Note: the PDK is modified. The flow below ran on IHP SG13G2 with a modified .lib file, in which the cells' delays, pin capacitances and power were randomly rescaled. The results are therefore not those of the original IHP SG13G2. The other PDK files (.lef, .gds, wire RC) are unchanged.

$ cat src/rtl/mips_multicycle.sv
// mips_multicycle: multi-cycle MIPS subset core (addu, subu, sll, ori, lui, lw, sw, beq, j, jal,
// jr). One shared datapath is sequenced by a FETCH/DECODE/EXEC/MEM/WB state machine. Any other
// encoding retires as a nop.
//
// Ports:
//   clk, reset                  clock (rising edge), asynchronous active-low reset
//   imem_req/addr/rdata/ready   instruction fetch handshake (ready ignored while req=0)
//   dmem_req/we/addr/wdata      data access request, held stable until dmem_ready=1
//   dmem_rdata/ready            load data and access-complete strobe
//   wb_valid/pc/reg/data        registered trace of every register-file write (incl. $0)
module mips_multicycle #(
    parameter int unsigned ADDR_W   = 32,
    parameter logic [31:0] PC_RESET = 32'h0000_3000
) (
    input  logic              clk,
    input  logic              reset,
    output logic              imem_req,
    output logic [ADDR_W-1:0] imem_addr,
    input  logic [31:0]       imem_rdata,
    input  logic              imem_ready,
    output logic              dmem_req,
    output logic              dmem_we,
    output logic [ADDR_W-1:0] dmem_addr,
    output logic [31:0]       dmem_wdata,
    input  logic [31:0]       dmem_rdata,
    input  logic              dmem_ready,
    output logic              wb_valid,
    output logic [31:0]       wb_pc,
    output logic [4:0]        wb_reg,
    output logic [31:0]       wb_data
);

    typedef enum logic [2:0] {StFetch, StDecode, StExec, StMem, StWb} state_e;

    typedef enum logic [3:0] {
        OpNop, OpAddu, OpSubu, OpSll, OpOri, OpLui, OpLw, OpSw, OpBeq, OpJ, OpJal, OpJr
    } op_e;

    state_e      state_q, state_d;
    // Low for the first cycle after reset so the first fetch starts on the edge after release.
    logic        armed_q;
    logic [31:0] pc_q, pc_d;
    logic [31:0] ipc_q, ipc_d;      // PC of the instruction in flight (trace, jal link)
    logic [31:0] ir_q, ir_d;
    logic [31:0] a_q, a_d;
    logic [31:0] b_q, b_d;
    logic [31:0] imm_q, imm_d;      // immediate already extended for the current op
    logic [31:0] res_q, res_d;      // ALU result, memory address or load data
    logic [31:0] gpr_q [32];
    logic        gpr_we;

    logic        wb_valid_q, wb_valid_d;
    logic [31:0] wb_pc_q, wb_pc_d;
    logic [4:0]  wb_reg_q, wb_reg_d;
    logic [31:0] wb_data_q, wb_data_d;

    // Instruction fields
    logic [5:0]  opcode, funct;
    logic [4:0]  rs, rt, rd, shamt;
    logic [15:0] imm;
    op_e         op;
    logic [4:0]  dst;
    logic [31:0] pc_plus4, jump_target;

    assign opcode      = ir_q[31:26];
    assign rs          = ir_q[25:21];
    assign rt          = ir_q[20:16];
    assign rd          = ir_q[15:11];
    assign shamt       = ir_q[10:6];
    assign funct       = ir_q[5:0];
    assign imm         = ir_q[15:0];
    assign pc_plus4    = pc_q + 32'd4;
    assign jump_target = {pc_plus4[31:28], ir_q[25:0], 2'b00};

    always_comb begin
        op = OpNop;
        case (opcode)
            6'h00: begin
                case (funct)
                    6'h21:   op = OpAddu;
                    6'h23:   op = OpSubu;
                    // The all-zero word is the canonical nop and retires without a write.
                    6'h00:   op = (ir_q == 32'h0) ? OpNop : OpSll;
                    6'h08:   op = OpJr;
                    default: op = OpNop;
                endcase
            end
            6'h0D:   op = OpOri;
            6'h0F:   op = OpLui;
            6'h23:   op = OpLw;
            6'h2B:   op = OpSw;
            6'h04:   op = OpBeq;
            6'h02:   op = OpJ;
            6'h03:   op = OpJal;
            default: op = OpNop;
        endcase
    end

    always_comb begin
        dst = 5'd0;
        case (op)
            OpAddu, OpSubu, OpSll: dst = rd;
            OpOri, OpLui, OpLw:    dst = rt;
            OpJal:                 dst = 5'd31;
            default:               dst = 5'd0;
        endcase
    end

    always_comb begin
        state_d    = state_q;
        pc_d       = pc_q;
        ipc_d      = ipc_q;
        ir_d       = ir_q;
        a_d        = a_q;
        b_d        = b_q;
        imm_d      = imm_q;
        res_d      = res_q;
        gpr_we     = 1'b0;
        wb_valid_d = 1'b0;
        wb_pc_d    = wb_pc_q;
        wb_reg_d   = wb_reg_q;
        wb_data_d  = wb_data_q;

        unique case (state_q)
            StFetch: begin
                if (armed_q && imem_ready) begin
                    ir_d    = imem_rdata;
                    ipc_d   = pc_q;
                    state_d = StDecode;
                end
            end
            StDecode: begin
                a_d = gpr_q[rs];
                b_d = gpr_q[rt];
                case (op)
                    OpOri:   imm_d = {16'h0000, imm};
                    OpLui:   imm_d = {imm, 16'h0000};
                    default: imm_d = {{16{imm[15]}}, imm};
                endcase
                state_d = StExec;
            end
            StExec: begin
                state_d = StFetch;
                case (op)
                    OpAddu: begin res_d = a_q + b_q;      state_d = StWb; end
                    OpSubu: begin res_d = a_q - b_q;      state_d = StWb; end
                    OpSll:  begin res_d = b_q << shamt;   state_d = StWb; end
                    OpOri:  begin res_d = a_q | imm_q;    state_d = StWb; end
                    OpLui:  begin res_d = imm_q;          state_d = StWb; end
                    OpLw, OpSw: begin
                        res_d   = a_q + imm_q;
                        state_d = StMem;
                    end
                    OpBeq: pc_d = (a_q == b_q) ? pc_plus4 + {imm_q[29:0], 2'b00} : pc_plus4;
                    OpJ:   pc_d = jump_target;
                    OpJal: begin
                        pc_d    = jump_target;
                        res_d   = pc_plus4;
                        state_d = StWb;
                    end
                    OpJr:    pc_d = a_q;
                    default: pc_d = pc_plus4;
                endcase
            end
            StMem: begin
                if (dmem_ready) begin
                    if (op == OpSw) begin
                        pc_d    = pc_plus4;
                        state_d = StFetch;
                    end else begin
                        res_d   = dmem_rdata;
                        state_d = StWb;
                    end
                end
            end
            StWb: begin
                gpr_we     = (dst != 5'd0);
                wb_valid_d = 1'b1;
                wb_pc_d    = ipc_q;
                wb_reg_d   = dst;
                wb_data_d  = res_q;
                // jal already redirected the PC in EXEC.
                if (op != OpJal) begin
                    pc_d = pc_plus4;
                end
                state_d = StFetch;
            end
            default: state_d = StFetch;
        endcase
    end

    always_ff @(posedge clk or negedge reset) begin
        if (!reset) begin
            state_q    <= StFetch;
            armed_q    <= 1'b0;
            pc_q       <= PC_RESET;
            ipc_q      <= '0;
            ir_q       <= '0;
            a_q        <= '0;
            b_q        <= '0;
            imm_q      <= '0;
            res_q      <= '0;
            wb_valid_q <= 1'b0;
            wb_pc_q    <= '0;
            wb_reg_q   <= '0;
            wb_data_q  <= '0;
        end else begin
            state_q    <= state_d;
            armed_q    <= 1'b1;
            pc_q       <= pc_d;
            ipc_q      <= ipc_d;
            ir_q       <= ir_d;
            a_q        <= a_d;
            b_q        <= b_d;
            imm_q      <= imm_d;
            res_q      <= res_d;
            wb_valid_q <= wb_valid_d;
            wb_pc_q    <= wb_pc_d;
            wb_reg_q   <= wb_reg_d;
            wb_data_q  <= wb_data_d;
        end
    end

    // $0 is never written, so it always reads as zero.
    always_ff @(posedge clk or negedge reset) begin
        if (!reset) begin
            for (int i = 0; i < 32; i++) begin
                gpr_q[i] <= '0;
            end
        end else if (gpr_we) begin
            gpr_q[dst] <= res_q;
        end
    end

    // Requests decode straight from state so an asynchronous reset drops them at once;
    // address/data buses are forced to zero whenever the matching request is idle.
    assign imem_req   = armed_q && (state_q == StFetch);
    assign imem_addr  = imem_req ? pc_q[ADDR_W-1:0] : '0;
    assign dmem_req   = (state_q == StMem);
    assign dmem_we    = dmem_req && (op == OpSw);
    assign dmem_addr  = dmem_req ? res_q[ADDR_W-1:0] : '0;
    assign dmem_wdata = dmem_req ? b_q : '0;

    assign wb_valid = wb_valid_q;
    assign wb_pc    = wb_pc_q;
    assign wb_reg   = wb_reg_q;
    assign wb_data  = wb_data_q;

endmodule

$ cat config.mk
export PLATFORM = ihp-sg13g2
export DESIGN_NAME = mips_multicycle
export DESIGN_NICKNAME = d
export VERILOG_FILES = /design/src/rtl/mips_multicycle.sv
export SDC_FILE = /design/constraint.sdc
export NUM_CORES = 2
export LEC_CHECK = 0
export ABC_AREA = 1
export BUFFER_PORTS_ARGS = -buffer_cell sg13g2_buf_4
export CAP_MARGIN = 10
export CORE_MARGIN = 35
export CORE_UTILIZATION = 36
export CTS_CLUSTER_DIAMETER = 30
export DETAILED_ROUTE_END_ITERATION = 6
export LIB_FILES = /design/modified/sg13g2_stdcell_typ_1p20V_25C.lib
export PLACE_DENSITY = 0.6
export SYNTH_ARGS = -nofsm -noshare
export SYNTH_HDL_FRONTEND = slang
export SYNTH_SLANG_ARGS = --single-unit
export TNS_END_PERCENT = 100
$ cat constraint.sdc
create_clock -name clk -period 5.86 [get_ports clk]
set_clock_uncertainty 0.05 [all_clocks]
set_input_delay 0 -clock clk [delete_from_list [all_inputs] [get_ports clk]]
set_output_delay 0 -clock clk [all_outputs]
set_load 0.01 [all_outputs]
$ cat ihp-sg13g2_excerpts/config.mk
# Excerpt of ihp-sg13g2/config.mk
# A value set with ?= is a default, which the design's own settings replace.
export DONT_USE_CELLS += \
sg13g2_lgcp_1 \
sg13g2_sighold \
sg13g2_slgcp_1 \
sg13g2_dfrbp_2
export MIN_ROUTING_LAYER    ?= Metal2
export MAX_ROUTING_LAYER    ?= Metal5
$ cat ihp-sg13g2_excerpts/tech.lef
# Excerpt of ihp-sg13g2/lef/sg13g2_tech.lef
LAYER Metal1
  TYPE ROUTING ;
  DIRECTION HORIZONTAL ;
  PITCH 0.42 ;
  WIDTH 0.16 ;
END Metal1
LAYER Metal2
  TYPE ROUTING ;
  DIRECTION VERTICAL ;
  PITCH 0.48 ;
  WIDTH 0.20 ;
END Metal2
LAYER Metal3
  TYPE ROUTING ;
  DIRECTION HORIZONTAL ;
  PITCH 0.42 ;
  WIDTH 0.20 ;
END Metal3
LAYER Metal4
  TYPE ROUTING ;
  DIRECTION VERTICAL ;
  PITCH 0.48 ;
  WIDTH 0.20 ;
END Metal4
LAYER Metal5
  TYPE ROUTING ;
  DIRECTION HORIZONTAL ;
  PITCH 0.42 ;
  WIDTH 0.20 ;
END Metal5
# Excerpt of ihp-sg13g2/lef/sg13g2_stdcell.lef
SITE CoreSite
  CLASS CORE ;
  SIZE 0.48 BY 3.78 ;
END CoreSite
$ cat ihp-sg13g2_excerpts/setRC.tcl
# Excerpt of ihp-sg13g2/setRC.tcl
# Resistance in kohm and capacitance in pF, per um of wire. Final timing uses extracted values instead.
set_layer_rc -layer Metal2 -resistance 2.53519E-03 -capacitance 1.69121E-04
set_layer_rc -layer Metal3 -resistance 1.54329E-03 -capacitance 1.82832E-04
set_layer_rc -layer Metal4 -resistance 6.31424E-04 -capacitance 1.66454E-04
set_layer_rc -layer Metal5 -resistance 6.84051E-04 -capacitance 8.57431E-05
set_wire_rc -signal -resistance 2.07259E-03 -capacitance 1.73072E-04
set_wire_rc -clock -resistance 2.48603E-03 -capacitance 1.44812E-04
$ cat ihp-sg13g2_excerpts/modified/cells.lib
/* Modified .lib (not the original IHP SG13G2 values) */
/* Excerpt of the modified library that the flow read. It holds, for a selection of cell families,
   the type with the most instances after synthesis. Some cells of the worst setup path after
   synthesis are included. Some of that path's arcs have their delay table, with only the index
   points near the path's slews and loads. Further tables are examples, with their first few index
   points only. Other cells, attributes and tables are omitted. */
/* /design/modified/sg13g2_stdcell_typ_1p20V_25C.lib (modified) */
library (sg13g2_stdcell_typ_1p20V_25C) {
  delay_model : table_lookup;
  capacitive_load_unit (1,pf);
  leakage_power_unit : "1pW";
  time_unit : "1ns";
  voltage_unit : "1V";
  nom_voltage : 1.2;
  power_lut_template (POWER_7x7ds1) {
    variable_1 : input_transition_time;
    variable_2 : total_output_net_capacitance;
  }
  lu_table_template (TIMING_DELAY_7x7ds1) {
    variable_1 : input_net_transition;
    variable_2 : total_output_net_capacitance;
  }
  power_lut_template (passive_POWER_7x1ds1) {
    variable_1 : input_transition_time;
  }
  cell (sg13g2_a21oi_1) {
    area : 9.072;
    cell_leakage_power : 101.885;
    pin (Y) {
      direction : "output";
      function : "!((A1*A2)+B1)";
      timing () {
        related_pin : "A1";
        timing_sense : negative_unate;
        timing_type : combinational;
        cell_rise (TIMING_DELAY_7x7ds1) {
          index_1 ("0.0186, 0.0966");
          index_2 ("0.001, 0.0234, 0.039");
          values ( \
            "0.0745872, 0.284138, 0.42729", \
            "0.11551, 0.335748, 0.479574" \
          );
        }
      }
    }
    pin (A1) {
      direction : "input";
      capacitance : 0.0037674;
    }
    pin (A2) {
      direction : "input";
      capacitance : 0.00381186;
    }
    pin (B1) {
      direction : "input";
      capacitance : 0.00359786;
    }
  }
  cell (sg13g2_and2_1) {
    area : 9.072;
    cell_leakage_power : 112.84;
    pin (X) {
      direction : "output";
      function : "(A*B)";
      timing () {
        related_pin : "A";
        timing_sense : positive_unate;
        timing_type : combinational;
        cell_rise (TIMING_DELAY_7x7ds1) {
          index_1 ("0.0186, 0.0966, 0.174");
          index_2 ("0.001, 0.0234, 0.039");
          values ( \
            "0.0994462, 0.202623, 0.268178", \
            "0.147731, 0.252368, 0.317808", \
            "0.179416, 0.285293, 0.351072" \
          );
        }
      }
    }
    pin (A) {
      direction : "input";
      capacitance : 0.00312735;
    }
    pin (B) {
      direction : "input";
      capacitance : 0.00311943;
    }
  }
  cell (sg13g2_buf_1) {
    area : 7.2576;
    cell_leakage_power : 130.174;
    pin (X) {
      direction : "output";
      function : "A";
    }
    pin (A) {
      direction : "input";
      capacitance : 0.00203705;
    }
  }
  cell (sg13g2_buf_8) {
    area : 23.5872;
    pin (X) {
      direction : "output";
      function : "A";
      timing () {
        related_pin : "A";
        timing_sense : positive_unate;
        timing_type : combinational;
        cell_rise (TIMING_DELAY_7x7ds1) {
          index_1 ("0.0186, 0.0966, 0.174");
          index_2 ("0.001, 0.1872");
          values ( \
            "0.094421, 0.217522", \
            "0.158317, 0.283405", \
            "0.199886, 0.328293" \
          );
        }
      }
    }
    pin (A) {
      direction : "input";
      capacitance : 0.0077092;
    }
  }
  cell (sg13g2_dfrbpq_1) {
    area : 48.9888;
    cell_leakage_power : 770.879;
    pin (Q) {
      direction : "output";
      function : "IQ";
      timing () {
        related_pin : "CLK";
        timing_sense : non_unate;
        timing_type : rising_edge;
        cell_rise (TIMING_DELAY_7x7ds1) {
          index_1 ("0.0186, 0.0966");
          index_2 ("0.001, 0.0234");
          values ( \
            "0.17038, 0.241496", \
            "0.211332, 0.283075" \
          );
        }
      }
    }
    pin (CLK) {
      direction : "input";
      capacitance : 0.00243732;
      internal_power () {
        rise_power (passive_POWER_7x1ds1) {
          index_1 ("0.0186, 0.0966");
          values ( \
            "0.00784323, 0.00756895" \
          );
        }
      }
    }
    pin (D) {
      direction : "input";
      capacitance : 0.00124927;
    }
    pin (RESET_B) {
      direction : "input";
      capacitance : 0.00447626;
    }
    ff (IQ,IQN) {
      clear : "RESET_B'";
      clocked_on : "CLK";
      next_state : "D";
    }
  }
  cell (sg13g2_inv_1) {
    area : 5.4432;
    cell_leakage_power : 72.4537;
    pin (Y) {
      direction : "output";
      function : "!(A)";
    }
    pin (A) {
      direction : "input";
      capacitance : 0.00346961;
    }
  }
  cell (sg13g2_inv_2) {
    area : 7.2576;
    pin (Y) {
      direction : "output";
      function : "!(A)";
      timing () {
        related_pin : "A";
        timing_sense : negative_unate;
        timing_type : combinational;
        cell_fall (TIMING_DELAY_7x7ds1) {
          index_1 ("0.0186, 0.0966, 0.174");
          index_2 ("0.001, 0.0468");
          values ( \
            "0.0176489, 0.0731002", \
            "0.0349025, 0.119594", \
            "0.0438214, 0.154214" \
          );
        }
      }
    }
    pin (A) {
      direction : "input";
      capacitance : 0.0068666;
    }
  }
  cell (sg13g2_mux2_1) {
    area : 18.144;
    cell_leakage_power : 251.266;
    pin (X) {
      direction : "output";
      function : "(!S*A0)+(S*A1)";
      timing () {
        related_pin : "A0";
        timing_sense : positive_unate;
        timing_type : combinational;
        cell_rise (TIMING_DELAY_7x7ds1) {
          index_1 ("0.0186, 0.0966");
          index_2 ("0.001, 0.0234, 0.039");
          values ( \
            "0.0964255, 0.182619, 0.236797", \
            "0.13977, 0.226369, 0.280665" \
          );
        }
      }
    }
    pin (A0) {
      direction : "input";
      capacitance : 0.0035591;
    }
    pin (A1) {
      direction : "input";
      capacitance : 0.0036923;
    }
    pin (S) {
      direction : "input";
      capacitance : 0.0064644;
    }
  }
  cell (sg13g2_nand2_1) {
    area : 7.2576;
    cell_leakage_power : 121.868;
    pin (Y) {
      direction : "output";
      function : "!(A*B)";
      internal_power () {
        related_pin : "B";
        rise_power (POWER_7x7ds1) {
          index_1 ("0.0186, 0.0966, 0.174");
          index_2 ("0.001, 0.0234, 0.039");
          values ( \
            "0.00143861, 0.00154742, 0.00152922", \
            "0.00132611, 0.00144703, 0.00145086", \
            "0.0014119, 0.00140155, 0.00142892" \
          );
        }
      }
    }
    pin (A) {
      direction : "input";
      capacitance : 0.00343426;
    }
    pin (B) {
      direction : "input";
      capacitance : 0.00354396;
    }
  }
  cell (sg13g2_nand2_2) {
    area : 10.8864;
    pin (Y) {
      direction : "output";
      function : "!(A*B)";
      timing () {
        related_pin : "A";
        timing_sense : negative_unate;
        timing_type : combinational;
        cell_rise (TIMING_DELAY_7x7ds1) {
          index_1 ("0.0186, 0.0966");
          index_2 ("0.001, 0.0468");
          values ( \
            "0.0235115, 0.0996971", \
            "0.0448177, 0.148755" \
          );
        }
      }
    }
    pin (A) {
      direction : "input";
      capacitance : 0.00665403;
    }
    pin (B) {
      direction : "input";
      capacitance : 0.00679862;
    }
  }
  cell (sg13g2_nor2_1) {
    area : 7.2576;
    cell_leakage_power : 88.7281;
    pin (Y) {
      direction : "output";
      function : "!(A+B)";
    }
    pin (A) {
      direction : "input";
      capacitance : 0.00370963;
    }
    pin (B) {
      direction : "input";
      capacitance : 0.00356125;
    }
  }
  cell (sg13g2_nor2b_2) {
    area : 12.7008;
    pin (Y) {
      direction : "output";
      function : "!(A+!B_N)";
      timing () {
        related_pin : "A";
        timing_sense : negative_unate;
        timing_type : combinational;
        cell_fall (TIMING_DELAY_7x7ds1) {
          index_1 ("0.0186, 0.0966");
          index_2 ("0.001, 0.0468");
          values ( \
            "0.0198517, 0.0754498", \
            "0.0389025, 0.121188" \
          );
        }
      }
    }
    pin (A) {
      direction : "input";
      capacitance : 0.00691941;
    }
    pin (B_N) {
      direction : "input";
      capacitance : 0.00327017;
    }
  }
  cell (sg13g2_o21ai_1) {
    area : 9.072;
    cell_leakage_power : 129.173;
    pin (Y) {
      direction : "output";
      function : "!((A1+A2)*B1)";
      timing () {
        related_pin : "A1";
        timing_sense : negative_unate;
        timing_type : combinational;
        cell_rise (TIMING_DELAY_7x7ds1) {
          index_1 ("0.0186, 0.0966");
          index_2 ("0.001, 0.0234");
          values ( \
            "0.0975886, 0.326495", \
            "0.139209, 0.373807" \
          );
        }
      }
      internal_power () {
        related_pin : "B1";
        rise_power (POWER_7x7ds1) {
          index_1 ("0.0186, 0.0966, 0.174");
          index_2 ("0.001, 0.0234, 0.039");
          values ( \
            "0.00215767, 0.00281199, 0.00280227", \
            "0.00196227, 0.00251127, 0.00256092", \
            "0.00215119, 0.00232698, 0.0025007" \
          );
        }
      }
    }
    pin (A1) {
      direction : "input";
      capacitance : 0.00401214;
    }
    pin (A2) {
      direction : "input";
      capacitance : 0.00397531;
    }
    pin (B1) {
      direction : "input";
      capacitance : 0.00381946;
    }
  }
  cell (sg13g2_or2_1) {
    area : 9.072;
    cell_leakage_power : 96.5118;
    pin (X) {
      direction : "output";
      function : "(A+B)";
      timing () {
        related_pin : "A";
        timing_sense : positive_unate;
        timing_type : combinational;
        cell_rise (TIMING_DELAY_7x7ds1) {
          index_1 ("0.0186, 0.0966");
          index_2 ("0.001, 0.0234, 0.039");
          values ( \
            "0.0890594, 0.193299, 0.261923", \
            "0.147778, 0.252844, 0.321552" \
          );
        }
      }
    }
    pin (A) {
      direction : "input";
      capacitance : 0.00214781;
    }
    pin (B) {
      direction : "input";
      capacitance : 0.00199849;
    }
  }
  cell (sg13g2_tiehi) {
    area : 7.2576;
    cell_leakage_power : 77.2279;
    pin (L_HI) {
      direction : "output";
      function : "1";
    }
  }
  cell (sg13g2_xnor2_1) {
    area : 14.5152;
    cell_leakage_power : 183.081;
    pin (Y) {
      direction : "output";
      function : "!(A^B)";
      timing () {
        related_pin : "A";
        timing_sense : non_unate;
        timing_type : combinational;
        cell_rise (TIMING_DELAY_7x7ds1) {
          index_1 ("0.0186, 0.0966");
          index_2 ("0.001, 0.0234, 0.039");
          values ( \
            "0.0592917, 0.203192, 0.301218", \
            "0.0893122, 0.238255, 0.336678" \
          );
        }
      }
    }
    pin (A) {
      direction : "input";
      capacitance : 0.00736454;
    }
    pin (B) {
      direction : "input";
      capacitance : 0.00666569;
    }
  }
}
# results with the modified .lib
Word level (Yosys, flattened, before mapping) --
Cells that the tools add are included.
Storage, ports and cells: output and inout bits 169, register bits 1322, input bits 68
Operators by class: $add $sub $neg 5, shifts and indexed selects 1, order comparisons 4, multiplexer cells 34, bitwise logic cells 4, equality and inequality tests 34, reduce and logical (&&, ||, !) cells 21
Operators by type and width (count):
- 1024-bit bitwise mux | 1
- 32-bit 2-to-1 mux | 14
- 32-bit binary-select mux with 5-bit select | 2
- 32-bit one-hot mux with 7 select lines | 1
- 32-bit demux with 5-bit select | 1
- 32-bit one-hot mux with 2 select lines | 2
- 32-bit one-hot mux with 4 select lines | 1
- 32-bit adder | 3
- 32-bit one-hot mux with 3 select lines | 1
- 32-bit by 3-bit adder with 32-bit output (second input constant) | 1
- 32-bit equality test | 1
- 32-bit logical NOT | 1
- 32-bit bitwise OR | 1
- 4-bit one-hot mux with 8 select lines | 1
- 32-bit by 5-bit left shift with 32-bit output | 1
- 32-bit subtractor | 1
- 6-bit equality test (second input constant) | 4
- 6-bit by 4-bit equality test with 1-bit output (second input constant) | 3
- 6-bit >= comparator (second input constant) | 3
- 5-bit NOT with 6-bit output | 3
- 4-bit by 3-bit equality test with 1-bit output (second input constant) | 4
- 4-bit equality test (second input constant) | 4
- 4-bit one-hot mux with 4 select lines | 1
- 5-bit one-hot mux with 3 select lines | 1
- other kinds (30) | 47

Depth between registers and ports, before layout --
depth in word-level cells 13, depth in mapped cells 48, depth with buffers taken out 47

Least setup slack after synthesis --
No wires, ideal clock.
path kind register -> register, from register pc_q[3], to register pc_q[31], clock period less this slack 4103 ps, stages on the path, launching flop included 48, buffers on the path 1, setup slack 1757 ps, arrival time 3923 ps, setup time 130 ps, path through dfrbpq_1 -> buf_8 -> inv_2 -> nor2_2 -> nand2_2 -> nor2_2 -> nand2_2 -> nor2_2 -> nand2_2 -> nor2_2 -> nand2_2 -> nor2_2 -> nand2_2 -> nor2_2 -> nand2_2 -> nor2_2 -> inv_2 -> nor2_2 -> (+12 left out) -> nor2_2 -> nor2_2 -> nand2_2 -> nor2b_2 -> nand2_2 -> nor3_2 -> nor3_2 -> nor2b_1 -> nor2b_2 -> nor2b_2 -> nor2b_2 -> nand2_1 -> nand2_2 -> nor2b_1 -> nor2b_2 -> nor2b_2 -> nor2b_2 -> nor2b_1
Between the ends: cells in the longest elaborated chain, start to end 5, elaborated cells on any way between the ends 8
Ends and longest elaborated chain:
- from (decl) | RTL line 42 | logic [31:0] pc_q, pc_d;
- from (signal assigned) | RTL line 210 | pc_q <= pc_d;
- 32-bit by 3-bit adder with 32-bit output * | RTL line 72 | assign pc_plus4 = pc_q + 32'd4;
- 32-bit adder | RTL line 154 | OpBeq: pc_d = (a_q == b_q) ? pc_plus4 + {imm_q[29:0], 2'b00} : pc_plus4;
- 32-bit 2-to-1 mux | RTL line 154
- 32-bit one-hot mux with 4 select lines | RTL line 144 | case (op)
- 32-bit one-hot mux with 3 select lines * | RTL line 124 | unique case (state_q)
Mark *: on every way between the ends. The rest lies on a longest branch, timed or not. The select of a mux whose other input is x is not followed. A chain may end at the register's enable or synchronous reset.

Worst setup path in the final report --
from register ir_q[21], to register a_q[22]
Between the ends: cells in the longest elaborated chain, start to end 4
Ends and longest elaborated chain:
- from (decl) | RTL line 44 | logic [31:0] ir_q, ir_d;
- from (signal assigned) | RTL line 212 | ir_q <= ir_d;
- 5-bit NOT with 6-bit output (implied by the code) | RTL line 133 | a_d = gpr_q[rs];
- 32-bit binary-select mux with 5-bit select | RTL line 133
- 32-bit 2-to-1 mux (implied by the code) (2 in a row) | RTL line 133
- to (signal assigned) | RTL line 199 | a_q <= '0;
- to (signal assigned) | RTL line 213 | a_q <= a_d;
- to (decl) | RTL line 45 | logic [31:0] a_q, a_d;
Every way passes these cells. The select of a mux whose other input is x is not followed.

Use of the excerpt's cells after synthesis --
Cells by type:
- o21ai_1 | count 1480, area 13426.6 um2
- nand2_1 | count 1365, area 9906.6 um2
- nor2_1 | count 1311, area 9514.7 um2
- dfrbpq_1 | count 1290, area 63195.6 um2
- a21oi_1 | count 979, area 8881.5 um2
- buf_1 | count 799, area 5798.8 um2
- inv_1 | count 690, area 3755.8 um2
- mux2_1 | count 116, area 2104.7 um2
- buf_8 | count 36, area 849.1 um2
- inv_2 | count 30, area 217.7 um2
- xnor2_1 | count 22, area 319.3 um2
- nand2_2 | count 17, area 185.1 um2
- and2_1 | count 12, area 108.9 um2
- or2_1 | count 10, area 90.7 um2
- nor2b_2 | count 9, area 114.3 um2
- tiehi | count 1, area 7.3 um2
- other types (21) | count 1822, area 19586.6 um2
- all cells | count 9989, area 138063.3 um2

Slew, load and delay along the worst setup path after synthesis --
No wires, ideal clock.
Start of the path: path kind register -> register, launch clock arrival 0.0000 ns
Arcs:
- dfrbpq_1 | timing arc CLK->Q, transitions rise->rise, input transition 0.0000 ns, load 0.0078 pF, arc delay 0.1823 ns, output arrival 0.1823 ns
- buf_8 | timing arc A->X, transitions rise->rise, input transition 0.0473 ns, load 0.0178 pF, arc delay 0.1291 ns, output arrival 0.3114 ns
- inv_2 | timing arc A->Y, transitions rise->fall, input transition 0.0402 ns, load 0.0148 pF, arc delay 0.0416 ns, output arrival 0.3530 ns
- nor2_2 | timing arc A->Y, transitions fall->rise, input transition 0.0326 ns, load 0.0174 pF, arc delay 0.0926 ns, output arrival 0.4455 ns
- nand2_2 | timing arc A->Y, transitions rise->fall, input transition 0.0890 ns, load 0.0094 pF, arc delay 0.0787 ns, output arrival 0.5243 ns
- nor2_2 | timing arc B->Y, transitions fall->rise, input transition 0.0599 ns, load 0.0170 pF, arc delay 0.0948 ns, output arrival 0.6190 ns
- nand2_2 | timing arc A->Y, transitions rise->fall, input transition 0.0912 ns, load 0.0094 pF, arc delay 0.0795 ns, output arrival 0.6986 ns
- nor2_2 | timing arc B->Y, transitions fall->rise, input transition 0.0604 ns, load 0.0141 pF, arc delay 0.0853 ns, output arrival 0.7838 ns
- nand2_2 | timing arc A->Y, transitions rise->fall, input transition 0.0803 ns, load 0.0101 pF, arc delay 0.0776 ns, output arrival 0.8614 ns
- nor2_2 | timing arc B->Y, transitions fall->rise, input transition 0.0603 ns, load 0.0211 pF, arc delay 0.1087 ns, output arrival 0.9701 ns
- nand2_2 | timing arc A->Y, transitions rise->fall, input transition 0.1069 ns, load 0.0101 pF, arc delay 0.0861 ns, output arrival 1.0562 ns
- nor2_2 | timing arc B->Y, transitions fall->rise, input transition 0.0653 ns, load 0.0211 pF, arc delay 0.1107 ns, output arrival 1.1669 ns
- (+24 left out)
- nor3_2 | timing arc C->Y, transitions fall->rise, input transition 0.0497 ns, load 0.0109 pF, arc delay 0.1001 ns, output arrival 3.2912 ns
- nor2b_1 | timing arc A->Y, transitions rise->fall, input transition 0.1098 ns, load 0.0067 pF, arc delay 0.0650 ns, output arrival 3.3562 ns
- nor2b_2 | timing arc A->Y, transitions fall->rise, input transition 0.0446 ns, load 0.0139 pF, arc delay 0.0765 ns, output arrival 3.4327 ns
- nor2b_2 | timing arc A->Y, transitions rise->fall, input transition 0.0775 ns, load 0.0067 pF, arc delay 0.0437 ns, output arrival 3.4764 ns
- nor2b_2 | timing arc A->Y, transitions fall->rise, input transition 0.0289 ns, load 0.0070 pF, arc delay 0.0509 ns, output arrival 3.5273 ns
- nand2_1 | timing arc A->Y, transitions rise->fall, input transition 0.0481 ns, load 0.0065 pF, arc delay 0.0733 ns, output arrival 3.6006 ns
- nand2_2 | timing arc A->Y, transitions fall->rise, input transition 0.0620 ns, load 0.0028 pF, arc delay 0.0390 ns, output arrival 3.6396 ns
- nor2b_1 | timing arc B_N->Y, transitions rise->rise, input transition 0.0418 ns, load 0.0071 pF, arc delay 0.1166 ns, output arrival 3.7562 ns
- nor2b_2 | timing arc A->Y, transitions rise->fall, input transition 0.0868 ns, load 0.0067 pF, arc delay 0.0464 ns, output arrival 3.8025 ns
- nor2b_2 | timing arc A->Y, transitions fall->rise, input transition 0.0306 ns, load 0.0071 pF, arc delay 0.0518 ns, output arrival 3.8544 ns
- nor2b_2 | timing arc A->Y, transitions rise->fall, input transition 0.0487 ns, load 0.0035 pF, arc delay 0.0308 ns, output arrival 3.8851 ns
- nor2b_1 | timing arc A->Y, transitions fall->rise, input transition 0.0246 ns, load 0.0012 pF, arc delay 0.0382 ns, output arrival 3.9233 ns
End of the path: arrival time 3.9233 ns, required time 5.6802 ns, setup slack 1.7569 ns

# results with the modified .lib
==> flow_summary.json <==
{
  "status": "finished with violations",
  "failed_checks": "max-fanout violations",
  "nWellTaps": 0,
  "p_leak_uw": 18.9,
  "relSlewSlack_pct": 53.3,
  "antenna_found_initial": 0,
  "ir_drop_v": 0.00690,
  "period_share_pct": 96.1,
  "finalSetupViolCount": 0,
  "area_growth_pct": 23.9,
  "first_iter_violations": 8212,
  "worst_slew_pin_slew_ps": 1170,
  "yosysUniqueCellTypes": 37,
  "place_area_um2": 145000,
  "cap_violations": 0,
  "critPathKind": "reg -> reg",
  "postCtsSetupRepairBufs": 0,
  "endpoint": "a_q[22]$_DFFE_PN0P_",
  "max_freq_ghz": 0.178,
  "num_io_pins": 237,
  "critPathCaptureType": "flop",
  "setup_tns_ps": 0,
  "vias": 83000,
  "grt_overflow_total": 0,
  "crit_path_max_fanout": 8,
  "top_register": "gpr_q",
  "fin_crit_ps": 5630,
  "viasPerCell": 7.22,
  "critPathLaunch": "ir_q[21]$_DFFE_PN0P_",
  "rr_endpoint": "a_q[22]$_DFFE_PN0P_",
  "cts-root-buf": "buf_16",
  "dr.pass1.iters": 5,
  "insertedDiodeCount": 0,
  "yosys_warnings": 1,
  "crit_chain": "nor2_1 -> buf_1 -> buf_1 -> buf_1 -> buf_1 -> buf_1 -> buf_1 -> buf_1 -> a221oi_1 -> o21ai_1 -> nand3_1 -> nand3_1 -> nand3_1 -> o21ai_1",
  "initial_utilization_pct": 36.2,
  "clock_latency_ps": 860,
  "crit_buf_inv": 7,
  "grt_pass1_wl_um": 665000,
  "ys_ff_latch": 1290,
  "synth_area_um2": 138000,
  "globalplace.congestion": 0.590,
  "fin_nets": 11300,
  "place_ws_ps": 328,
  "syn_nets": 10100,
  "cts_tree": "done",
  "synth_area_per_cell_um2": 13.8,
  "wirelength_um": 475000,
  "nFillCells": 22600,
  "reg2reg_from": "ir_q[21]$_DFFE_PN0P_",
  "grt_pass1_vias": 77400,
  "cts_max_path_buffers": 4,
  "cts_max_level": 6,
  "max_stage_delay_ps": 650,
  "dp_hpwl_um": 372000,
  "port_buffers": 236,
  "hold_viol": 0,
  "crit_path_start_kind": "flop",
  "power_density_nw_per_um2": 230,
  "drv_fanout": 1,
  "die_h_um": 689,
  "reg2reg_depth": 14,
  "die_w_um": 689,
  "grt_max_degree": 17,
  "clock-sinks": 1290,
  "p_total_uw": 39300,
  "syn_inst": 9989,
  "cp.required_ps": 6490,
  "die_area_um2": 475000,
  "largest_reg_flops": 992,
  "cpMostUsedCell": "buf_1",
  "ys_seq_area_share_pct": 45.8,
  "cp_num_cells": 14,
  "wl_per_cell_um": 41.4,
  "fin_area_um2": 171000,
  "drtAntennaViolNets": 0,
  "grtUsageTotal_pct": 12.4,
  "drive_above_1_share_pct": 10.2,
  "critPathSlowestCell": "buf_1",
  "min_path_type": "in -> reg",
  "final_common_cell": "o21ai_1",
  "drc": 0,
  "worst_slack_ps": 231,
  "rsz0062_at_grt": "false",
  "slew_violations": 0,
  "crit_family": "buffers and inverters",
  "rows": 163,
  "coreArea_um2": 382000,
  "r2r_slack_ps": 230,
  "synth-main-ff-cell": "dfrbpq_1",
  "arrival_ps": 6260,
  "layout_common_cells": "1480 x o21ai_1, 1365 x nand2_1, 1316 x buf_1",
  "cts.clk_slew.worst_paths_ps": 40,
  "cts_buffers": 427
}
## worst min path at each step
stage | startpoint | endpoint | slack [ps] | cells after the start
floorplan | reset | a_q[0]$_DFFE_PN0P_ | 60 | 0
global placement | imem_rdata[13] | ir_q[13]$_DFFE_PN0P_ | 220 | 3
detailed placement | imem_rdata[13] | ir_q[13]$_DFFE_PN0P_ | 220 | 3
CTS | imem_rdata[19] | ir_q[19]$_DFFE_PN0P_ | 9 | 4
global route | dmem_rdata[6] | res_q[6]$_DFFE_PN0P_ | 60 | 5
finish | imem_rdata[23] | ir_q[23]$_DFFE_PN0P_ | 120 | 4
## tightest hold or removal path: cells and delay by family
kind	cells	cell delay, ps
and+or+nand+nor	1	50
AOI/OAI and AO/OA	1	60
buffers and inverters	2	820
## metal layers
layer	share of wire, %	vias up	GRT usage (%)	wire [um]
Metal1	-	37400	-	-
Metal2	42	39800	27.6	202000
Metal3	46	5505	20.9	220000
Metal4	10	305	1.50	49000
Metal5	0.91	-	0.205	4310
## repair_timing
item                                    in CTS  in global routing
resized for setup                            0                  1
hold buffers                               102                  1
endpoints found under the setup margin       0                  4
endpoints found under the hold margin       88                  1
## cells by family after synthesis
logic type      synth area share [%]
compound gates                  21.0
xor+xnor                       0.273
buf+inv                         9.25
flops                           45.8
mux                             1.52
other cells                  0.00526
simple gates                    22.2
## layout make-up
| cell class | count | area [um^2] | area share [%] |
|---|---|---|---|
| Sequential cell | 1290 | 63200 | 36.9 |
| Clock buffer | 643 | 24100 | 14.1 |
| Tie cell | 1 | 7.26 | 0.00424 |
| Inverter | 722 | 4000 | 2.33 |
| Timing Repair Buffer | 1816 | 17200 | 10.1 |
| Multi-Input combinational cell | 6944 | 62100 | 36.3 |
| Clock inverter | 75 | 446 | 0.261 |
## power breakdown
part	internal (uW)	total [uW]	switching [uW]
registers	9660	10700	1000
logic	3870	14300	10500
clock network	10200	14300	4070
## metrics by stage
stage                     util (%)  instances  hold WS [ps]
final                         44.9      11500           119
after global routing          44.9      11500          63.0
after CTS                     44.8      11500          9.20
after detailed placement      38.0      10700           223
after global placement        38.0      10700           218
after floorplan                  -       9989          55.7
## cell usage after synthesis (17+ instances only)
cell type / n / area [um^2]
a22oi_1: 187 / 2030
dfrbpq_1: 1290 / 63200
nor2_1: 1311 / 9510
nand2_1: 1365 / 9910
a21oi_1: 979 / 8880
nand3_1: 313 / 2840
o21ai_1: 1480 / 13400
buf_1: 799 / 5800
nor3_2: 20 / 327
inv_2: 30 / 218
nor2_2: 39 / 425
mux2_1: 116 / 2100
inv_1: 690 / 3760
nor2b_1: 151 / 1370
buf_2: 174 / 1580
nor4_1: 52 / 566
nand2b_1: 124 / 1120
xnor2_1: 22 / 319
nand4_1: 72 / 784
nand3b_1: 42 / 533
buf_8: 36 / 849
a21o_1: 36 / 457
a221oi_1: 288 / 4180
nor3_1: 279 / 2530
nand2_2: 17 / 185
Power figures use the tool's default switching activity.
